`config.mk`:
```
export PLATFORM = ihp-sg13g2
export DESIGN_NAME = digit_load_seq
export DESIGN_NICKNAME = d
export VERILOG_FILES = /design/src/rtl/digit_load_seq.sv
export SDC_FILE = /design/constraint.sdc
export NUM_CORES = 1
export LEC_CHECK = 0
export BUFFER_PORTS_ARGS = -buffer_cell sg13g2_buf_4
export CAP_MARGIN = 20
export CORE_MARGIN = 24
export CORE_UTILIZATION = 58
export CTS_CLUSTER_SIZE = 4
export DETAILED_ROUTE_END_ITERATION = 10
export PLACE_DENSITY = 0.8
export SETUP_SLACK_MARGIN = 0.1
export SYNTH_ARGS = -nofsm -noshare
export SYNTH_HDL_FRONTEND = slang
export SYNTH_SLANG_ARGS = --single-unit
```
`constraint.sdc`:
```
create_clock -name clk -period 1.65 [get_ports clk]
set_clock_uncertainty 0.2 [all_clocks]
set_input_delay 0.33 -clock clk [delete_from_list [all_inputs] [get_ports clk]]
set_output_delay 0.33 -clock clk [all_outputs]
set_load 0.005 [all_outputs]
```
`src/rtl/digit_load_seq.sv`:
```
// Character-driven load sequencer for a MM:SS clock and alarm.
// 't'/'T' starts a time load (clock frozen while loading), 'a'/'A' starts an
// alarm load, 'e'/'E' and 'd'/'D' arm and disarm the alarm. Four digits follow
// (M tens, M ones, S tens, S ones), each producing a one-cycle load strobe.
// ESC aborts a load; an idle gap of TIMEOUT_CYC cycles aborts it with err.
// Every output comes straight from a flop, so nothing combinational reaches
// the outputs from rx_data.
module digit_load_seq #(
  parameter int unsigned TIMEOUT_CYC = 60_000_000
) (
  input  logic       clk,
  input  logic       rst,
  input  logic       rx_data_rdy,
  input  logic [7:0] rx_data,
  output logic       run,
  output logic       alarm_ena,
  output logic       ld_time,
  output logic       ld_alarm,
  output logic       ldMtens,
  output logic       ldMones,
  output logic       ldStens,
  output logic       ldSones,
  output logic [3:0] ld_num,
  output logic       err
);

  localparam int unsigned CntW = (TIMEOUT_CYC > 1) ? $clog2(TIMEOUT_CYC) : 1;
  localparam logic [CntW-1:0] CntLast = CntW'(TIMEOUT_CYC - 1);

  localparam logic [7:0] ChEsc    = 8'h1B;
  localparam logic [7:0] ChZero   = 8'h30;
  localparam logic [7:0] ChFive   = 8'h35;
  localparam logic [7:0] ChNine   = 8'h39;
  localparam logic [7:0] ChUpA    = 8'h41;
  localparam logic [7:0] ChUpD    = 8'h44;
  localparam logic [7:0] ChUpE    = 8'h45;
  localparam logic [7:0] ChUpT    = 8'h54;
  localparam logic [7:0] ChLoA    = 8'h61;
  localparam logic [7:0] ChLoD    = 8'h64;
  localparam logic [7:0] ChLoE    = 8'h65;
  localparam logic [7:0] ChLoT    = 8'h74;

  typedef enum logic [2:0] {
    StIdle,
    StDMt,
    StDMo,
    StDSt,
    StDSo
  } state_e;

  typedef enum logic {
    ModeTime,
    ModeAlarm
  } mode_e;

  state_e          state_q, state_d;
  mode_e           mode_q, mode_d;
  logic            run_q, run_d;
  logic            alarm_ena_q, alarm_ena_d;
  logic            ld_time_q, ld_time_d;
  logic            ld_alarm_q, ld_alarm_d;
  logic [3:0]      strb_q, strb_d;      // {Mtens, Mones, Stens, Sones}
  logic [3:0]      ld_num_q, ld_num_d;
  logic            err_q, err_d;
  logic [CntW-1:0] cnt_q, cnt_d;

  logic is_esc;
  logic is_d05;
  logic is_d09;
  logic digit_ok;

  // Character classification for the digit states.
  always_comb begin
    is_esc   = (rx_data == ChEsc);
    is_d05   = (rx_data >= ChZero) && (rx_data <= ChFive);
    is_d09   = (rx_data >= ChZero) && (rx_data <= ChNine);
    digit_ok = 1'b0;
    case (state_q)
      StDMt, StDSt: digit_ok = is_d05;
      StDMo, StDSo: digit_ok = is_d09;
      default:      digit_ok = 1'b0;
    endcase
  end

  // Next-state logic: command decode in idle, digit/ESC/timeout handling while loading.
  always_comb begin
    state_d     = state_q;
    mode_d      = mode_q;
    run_d       = run_q;
    alarm_ena_d = alarm_ena_q;
    strb_d      = 4'b0000;
    ld_num_d    = 4'h0;
    err_d       = 1'b0;
    cnt_d       = cnt_q;

    unique case (state_q)
      StIdle: begin
        cnt_d = '0;
        if (rx_data_rdy) begin
          case (rx_data)
            ChLoT, ChUpT: begin
              mode_d  = ModeTime;
              state_d = StDMt;
              run_d   = 1'b0;
            end
            ChLoA, ChUpA: begin
              mode_d  = ModeAlarm;
              state_d = StDMt;
              run_d   = 1'b1;
            end
            ChLoE, ChUpE: alarm_ena_d = 1'b1;
            ChLoD, ChUpD: alarm_ena_d = 1'b0;
            default: ;
          endcase
        end
      end

      StDMt, StDMo, StDSt, StDSo: begin
        // A character arriving on the timeout cycle wins over the timeout.
        if (rx_data_rdy) begin
          cnt_d = '0;
          if (is_esc) begin
            state_d = StIdle;
            run_d   = 1'b1;
          end else if (digit_ok) begin
            ld_num_d = rx_data[3:0];
            case (state_q)
              StDMt: begin
                strb_d  = 4'b1000;
                state_d = StDMo;
              end
              StDMo: begin
                strb_d  = 4'b0100;
                state_d = StDSt;
              end
              StDSt: begin
                strb_d  = 4'b0010;
                state_d = StDSo;
              end
              default: begin
                strb_d  = 4'b0001;
                state_d = StIdle;
                run_d   = 1'b1;
              end
            endcase
          end else begin
            err_d = 1'b1;
          end
        end else if (cnt_q == CntLast) begin
          state_d = StIdle;
          run_d   = 1'b1;
          err_d   = 1'b1;
          cnt_d   = '0;
        end else begin
          cnt_d = cnt_q + CntW'(1);
        end
      end

      default: begin
        state_d = StIdle;
        run_d   = 1'b1;
        cnt_d   = '0;
      end
    endcase

    // Level outputs follow the next state so they line up with the registered state.
    ld_time_d  = (state_d != StIdle) && (mode_d == ModeTime);
    ld_alarm_d = (state_d != StIdle) && (mode_d == ModeAlarm);
  end

  // State and output registers.
  always_ff @(posedge clk or posedge rst) begin
    if (rst) begin
      state_q     <= StIdle;
      mode_q      <= ModeTime;
      run_q       <= 1'b1;
      alarm_ena_q <= 1'b0;
      ld_time_q   <= 1'b0;
      ld_alarm_q  <= 1'b0;
      strb_q      <= 4'b0000;
      ld_num_q    <= 4'h0;
      err_q       <= 1'b0;
      cnt_q       <= '0;
    end else begin
      state_q     <= state_d;
      mode_q      <= mode_d;
      run_q       <= run_d;
      alarm_ena_q <= alarm_ena_d;
      ld_time_q   <= ld_time_d;
      ld_alarm_q  <= ld_alarm_d;
      strb_q      <= strb_d;
      ld_num_q    <= ld_num_d;
      err_q       <= err_d;
      cnt_q       <= cnt_d;
    end
  end

  assign run       = run_q;
  assign alarm_ena = alarm_ena_q;
  assign ld_time   = ld_time_q;
  assign ld_alarm  = ld_alarm_q;
  assign ldMtens   = strb_q[3];
  assign ldMones   = strb_q[2];
  assign ldStens   = strb_q[1];
  assign ldSones   = strb_q[0];
  assign ld_num    = ld_num_q;
  assign err       = err_q;

endmodule

```
==> results of run 1 <==
==> sequential cells by signal (all words and copies together) (netlist names) <==
name	count
cnt_q	26
ld_num	4
strb_q	4
state_q	3
alarm_ena	1
err	1
ld_alarm	1
ld_time	1
mode_q	1
run	1
==> Yosys cell counts <==
library cell / n
buf_8: 1
nor3_1: 3
o21ai_1: 8
a21o_1: 1
nand4_1: 11
nor2_2: 1
inv_1: 9
dfrbpq_1: 43
nand2_1: 17
or3_1: 1
and4_2: 1
buf_2: 1
nor2_1: 38
a22oi_1: 2
nand3b_1: 3
and3_1: 2
buf_4: 1
buf_1: 3
mux2_1: 2
nand3_1: 14
nor4_1: 11
and4_1: 3
xnor2_1: 11
or4_1: 4
or2_1: 3
xor2_1: 14
and2_1: 7
nor2b_1: 4
nand2b_1: 9
a21oi_1: 5
==> through the flow <==
step | hold slack (ps) | cell area, um2
CTS | 53.1 | 4570
global placement | 77.9 | 4410
floorplan | 70.2 | 3980
finish | 60.3 | 4620
global route | 36.8 | 4620
detailed placement | 86.6 | 4410
==> power groups by stage <==
stage	clock network (mW)	logic [mW]	registers [mW]
final	0.430	0.180	1.47
after global routing	0.486	0.202	1.47
after CTS	0.444	0.182	1.46
after detailed placement	0	0.180	1.48
after global placement	0	0.179	1.48
after floorplan	0	0.110	1.48
==> area by class of cell <==
type                       count  area (um2)  area share, %
timing repair buffer          46         530           11.5
clock inverter                 5        27.2          0.589
multi-input combinational    175        1780           38.5
inverter                       9        49.0           1.06
clock buffer                   9         131           2.83
sequential                    43        2110           45.6
==> cells in the final DEF, fill, tap and decap left out, types with 4 or more instances in the layout <==
cell type / count
a21oi_1: 5
buf_1: 18
nand3_1: 14
nand2_1: 17
or4_1: 4
inv_1: 14
nor4_1: 9
nor2_1: 38
buf_4: 33
o21ai_1: 8
dfrbpq_1: 43
nor2b_1: 4
xnor2_1: 11
and2_1: 7
xor2_1: 14
nand4_1: 11
nand2b_1: 9
==> repair_timing <==
action	in CTS	in global routing
gates resized for setup	0	3
setup buffers	0	3
setup endpoints to repair	0	20
==> worst max-delay path by stage <==
stage	endpoint	slack, ps	depth (start not counted)
6_report	cnt_q[24]$_DFF_PP0_	190	6
4_1_cts	cnt_q[22]$_DFF_PP0_	130	5
3_5_place_dp	ld_time$_DFF_PP0_	100	7
2_1_floorplan	alarm_ena$_DFFE_PP0P_	160	1
5_1_grt	cnt_q[23]$_DFF_PP0_	80	6
3_3_place_gp	ld_time$_DFF_PP0_	100	7
==> layer usage <==
layer   wire length, um  global-route usage [%]
Metal5                0                       0
Metal3             2730                    8.06
Metal4              258                   0.106
Metal2             3680                    14.3
==> critical path: cells and delay by family (launching register included) <==
kind          cells  cell delay (ps)
flops             1              250
buf+inv           1              100
simple gates      4              660
xor+xnor          1              140
==> logic make-up after synthesis <==
kind of cell           after synthesis  synth area share [%]
buffers and inverters               15                  2.96
AND/OR/NAND/NOR                    132                  30.3
multiplexers                         2                 0.911
AO/OA/AOI/OAI                       16                  3.83
flip-flops                          43                  52.9
XOR/XNOR                            25                  9.11
==> results, run 1 <==
- The flow ran to the end, and the final reports show no timing, DRC or antenna violations.
- The endpoint arrival time on the critical path is 1370 ps.
- In this run the critical register-to-register path is captured at cnt_q[24]$_DFF_PP0_.
- The largest net degree at the start of global routing is 9.
- Including well taps, the total number of placed cells is 270.
- The power per cell area is 449 nW/um2.
- The detailed-route wire length is 6.67 mm.
- Measured in cells, the most critical reg-to-reg path has a length of 6.
- The worst hold path passes through 2 cells.
- The port buffer count is 23.
- Pin placement for this block handled 24 I/O pins.
- For this run, the number of Yosys warnings is 1.
- The transition time at the pin with the least slew margin is 296 ps.
- The final setup slack of the worst path is 187 ps.
- The number of setup violations in the final report is 0.
- In the final timing run, aggregate negative setup slack is 0 ps.
- Counting every sink on the clock net gives 43.
- Setup repair after global routing could not meet its margin everywhere.
- Before CTS, the worst setup slack after placement is 101 ps.
- Across every metal layer, demand over resource in global routing totals 5.42%.
- The number of optimization iterations in the first detailed-route pass is 4.
- In the final layout, the share of cells above drive strength 1 is 14.3%.
- The detail-routed via count per cell is 6.26.
- The area of the die is 17,100 um2.
- Summed over all nets, the switching power comes to 0.332 mW.
- Counting flops and latches in the post-synthesis netlist gives 43.
- The max-slew violation total from the final report came to 0.
- The signal on the critical path passes through nand4_1 -> or4_1 -> buf_4 -> nor4_1 -> xnor2_1 -> nor2_1.
- The number of clock buffers added by TritonCTS is 9.
- For this run, the slowest stage of the critical path takes 250 ps.
- In this run the worst setup path begins at cnt_q[8]$_DFF_PP0_.
- The cell sitting at the root of the clock tree is a buf_4.
- The worst setup path is launched from a register.
- The floorplan step set the die height to 131 um.
- From synthesis to final layout, the design area changed by 16.1%.
- For this run, the top clock speed supported by timing is 684 MHz.
- Sorting the synthesized cells by area gives the leading types as dfrbpq_1 53%, nor2_1 6.9%, xor2_1 5.1%.
- The nature of the critical path endpoint is a register.
- The category of the critical setup timing path is reg -> reg.
- The number of max-fanout violations in the final report was 0.
- Of all cell types, the one taking the most synthesized area is dfrbpq_1.
- The clock network accounts for 20.7% of the total power.
- Max-cap violations in this run came to 0.
- 0 antenna diodes ended up in the layout.
- The number of design rule violations left after detail routing is 0.
- The mean cell area of the mapped netlist is 17.1 um2.
- The gate count of the mapped netlist is 233.
- The post-layout minimum cycle time is 1460 ps.
- Fill cells in the final layout number 311.
- The startpoint identified for the worst register-to-register timing path is cnt_q[8]$_DFF_PP0_.
- Summed over its instances, the top area cell type makes up 52.9% of the synthesized netlist area.
- The first global-routing pass estimated 10.7 mm of wire.
- In this run the cell area of the synthesized design comes to 3980 um2.
- The initial utilization of the core area, before any placement, comes to 60.8%.
- The clock slew seen by the registers of the worst setup and hold paths is 40 ps.
- After the first detailed-routing iteration, the DRC count stood at 74.
- The number of antenna violations at the first check in global routing is 0.
- Along the worst path, the maximum fanout reaches 7.
- After clock tree synthesis, the flow added hold-fix buffers numbering 0.
- The level count of the clock H-tree is 3.
- The final critical path takes up 88.6% of the cycle.
- Once layout is complete, the utilization of the core stands at 70.5%.
- TritonCTS built the clock tree.
- For this run the aggregate overflow at the end of global routing stands at 0.
- The completed layout was analyzed and its total power is 2.08 mW.
- The hold violation total from the final report is 0.
- The headroom to the max-slew limit is 88.2%.
- Per report_power, the sequential group accounts for 70.6% of the total.
- The net switching fraction of the power is 16.0%.
- The detailed-route via count is 1,797.
- The final weighted congestion in routability-driven placement is 0.500.
- The class of the tightest hold or removal check is in -> reg.
- The region available for standard cell placement spans 6550 um2.
- For the worst-skew pair, the clock arrives at the later sink with an insertion delay of 230 ps.
- The portion of the post-synthesis area used by sequential elements is 52.9%.
- After detailed routing, the average wire length per cell comes to 23.3 um.
- The flop-to-flop setup slack is 190 ps.
- The leakage dissipation is 142 nW.
- The hold path startpoint is rx_data[0].
- Across the placement rows, the number of tap cells is 0.
- The slowest stage cell on the critical path is dfrbpq_1.
- The remaining antenna violation count is 0.
- The number of nets in the layout is 295.
- Once detailed placement completed, the half-perimeter wirelength came to 5.15 mm.
- The peak supply drop is 5060 uV.
- The count of non-filler cells in the finished layout is 287.
- The critical path data required time is 1560 ps.
- In this run, distinct cell masters in the synthesized netlist total 30.
- The number of nets produced by synthesis is 244.
- Combinational cells account for 8.7% of the total power.
- The end of the worst hold path is ld_num[0]$_DFF_PP0_.
- The via count of the first global-routing pass is 1,759.
- The internal power contribution is 1.74 mW.
- The die is 131 um wide.
- The clock passes through at most 2 buffers.
- The number of placement rows is 21.
(Power assumes the default switching activity.)
==> inputs of run 2 (changes only) <==
--- a/config.mk
+++ b/config.mk
@@ -11,7 +11,7 @@
 export CORE_UTILIZATION = 58
 export CTS_CLUSTER_SIZE = 4
 export DETAILED_ROUTE_END_ITERATION = 10
-export PLACE_DENSITY = 0.8
+export PLACE_DENSITY = 0.81
 export SETUP_SLACK_MARGIN = 0.1
 export SYNTH_ARGS = -nofsm -noshare
 export SYNTH_HDL_FRONTEND = slang
==> results, run 2 (synthesis results as in run 1) <==
- The flow ran to the end, and the final reports show no timing, DRC or antenna violations.
- The worst path uses 89.1% of the clock period.
- The register with the most flip-flops in the layout has 26 of them.
- The number of cells on the worst hold path is 2.
- The detailed-route via count is 1,752.
- Using the TritonRoute via totals, the vias-per-cell ratio works out to 6.06.
- The leakage dissipation is 144 nW.
- The detailed router's first-iteration violation count is 76.
- The area of the die is 17,100 um2.
- The placed instance count is 275.
- In this run the most critical hold path is launched from rx_data[0].
- The endpoint identified for the worst register-to-register timing path is cnt_q[21]$_DFF_PP0_.
- The CTS buffer count is 9.
- At the end of the flow, the number of nets in the layout was 297.
- The overall fraction of global-route tracks in use is 5.21%.
- The vertical extent of the die is 131 um.
- The signal on the critical path passes through nand4_1 -> or4_1 -> nor4_1 -> mux2_1.
- Counting along the longest clock path gives a buffer depth of 2.
- Leaving out fill and tap cells, the most frequent cell in the layout is dfrbpq_1.
- Along the worst path, the maximum fanout reaches 8.
- Setup repair after global routing left no endpoint under its margin.
- The area growth from synthesis to layout is 16.4%.
- The utilization after layout is 70.8%.
- The first global-routing pass estimated 10.3 mm of wire.
- The endpoint arrival time on the critical path is 1390 ps.
- The nature of the critical path endpoint is a register.
- Across all register-to-register paths, the minimum setup slack is 180 ps.
- By startpoint and endpoint, the worst setup path is classified as reg -> reg.
- The post-detailed-placement half-perimeter wirelength is 4.88 mm.
- Max-cap violations in this run came to 0.
- The antenna diode count is 0.
- The top cell types in the final layout, fill and taps aside, are 42 x dfrbpq_1, 38 x nor2_1, 32 x buf_4.
- The tree is rooted in a buf_4.
- The transition time at the pin with the least slew margin is 293 ps.
- The hold violation total from the final report is 0.
- The post-route setup TNS is 0 ps.
- The floorplan step set the die width to 131 um.
- The max-slew violation total from the final report came to 0.
- The post-layout total power is 2.08 mW.
- The port buffer count is 23.
- The level count of the clock H-tree is 3.
- The end of the worst hold path is ld_num[0]$_DFF_PP0_.
- In this run the core area contains 21 standard-cell rows.
- Setup violations remaining at the end of the flow were counted as 0.
- The clock sink total is 43.
- The count of cells in the finished layout, fillers not included, comes to 289.
- The number of antenna violations at the first check in global routing is 0.
- Post-CTS timing repair inserted 0 buffers for setup.
- In this run the power density over the cells is 449 nW/um2.
- 24 I/O pins were placed.
- The clock reaches the later pin of the worst-skew pair after 230 ps.
- The clock slew seen by the registers of the worst setup and hold paths is 50 ps.
- cnt_q holds more flip-flops than any other register.
- The critical path's largest stage delay is 330 ps.
- The slowest stage of the critical path is the or4_1 cell.
- The number of optimization iterations in the first detailed-route pass is 4.
- The category of the worst setup path launch point is a register.
- The standard cell core area is 6550 um2.
- The worst register-to-register path has a depth of 4.
- TritonCTS built the clock tree.
- For this run the aggregate overflow at the end of global routing stands at 0.
- The wire length per cell is 21.7 um.
- The wire length on Metal2 is 3.61 mm.
- The class of the tightest hold or removal check is in -> reg.
- The flow inserted 0 tap cells.
- Subtracting the final worst setup slack from the clock period gives 1470 ps.
- The largest net degree at the start of global routing is 9.
- The peak supply drop is 5730 uV.
- The beginning of the critical path is cnt_q[8]$_DFF_PP0_.
- After layout, the worst setup slack is 180 ps.
- The headroom to the max-slew limit is 88.3%.
- The remaining antenna violation count is 0.
- The Metal4 wirelength from detailed routing is 65 um.
- The detailed-route wire length is 6.28 mm.
- The detailed-routed wire length on Metal3 is 2.61 mm.
- The final weighted congestion in routability-driven placement is 0.479.
- For this run, design rule violations remaining after detail routing come to 0.
- The launch point of the worst reg-to-reg path is cnt_q[8]$_DFF_PP0_.
- The via count of the first global-routing pass is 1,766.
- The initial cell density of the core is 60.8%.
- The share of final-layout standard cells stronger than drive strength 1 is 14.5%.
- Derived from the worst setup path, the maximum achievable clock frequency is 680 MHz.
- The worst slack after detailed placement is 111 ps.
- Data on the critical path is required at its endpoint by 1560 ps.
- The number of max-fanout violations in the final report came to 0.
==> run 2: changes by cell type in the layout (fill, tap and decap cells not counted), sizes merged <==
| cell | previous run | this run |
|---|---|---|
| buf | 55 | 57 |
==> run 2: layout make-up <==
class / instances / area [um2]
fillers: 303 / 1920
inverters: 9 / 49.0
repair buffers: 48 / 521
clock inverters: 5 / 27.2
multi-input cells: 175 / 1800
flip-flops and latches: 43 / 2110
clock buffers: 9 / 131
==> run 2: how the worst max path moves through the flow <==
stage          slack, ps  cells past startpoint               endpoint
6_report             180                      4    cnt_q[21]$_DFF_PP0_
5_1_grt              100                      6   state_q[0]$_DFF_PP0_
4_1_cts              170                      7     cnt_q[8]$_DFF_PP0_
3_5_place_dp         110                      7      ld_time$_DFF_PP0_
3_3_place_gp         140                      7      ld_time$_DFF_PP0_
2_1_floorplan        160                      1  alarm_ena$_DFFE_PP0P_
==> run 2: where the power goes <==
part           internal, mW  switching (mW)
Clock                 0.209           0.228
Combinational        0.0847          0.0950
Sequential             1.45          0.0153
Total                  1.74           0.338
==> run 2: through the flow <==
step           cell area [um2]  hold WS [ps]
3_3_place_gp              4430          80.5
5_1_grt                   4640          40.6
6_report                  4640          62.8
4_1_cts                   4590          55.3
2_1_floorplan             3980          70.2
3_5_place_dp              4430          79.0
==> run 2: what timing repair did <==
item / in CTS / in global routing
hold buffers: 0 / 0
resized for setup: 0 / 6
endpoints found under the setup margin: 0 / 13
==> run 2: metal layers <==
metal,GRT usage (%),part of all wire (%),vias up
Metal1,-,-,947
Metal2,13.8,57,779
Metal3,7.73,41,26
Metal4,0.0531,1.0,0
Metal5,0,0,-
==> run 2: critical path, delay by kind of cell, from the launching register on <==
kind,cells,cell delay (ps)
flops,1,250
simple gates,3,710
mux,1,200
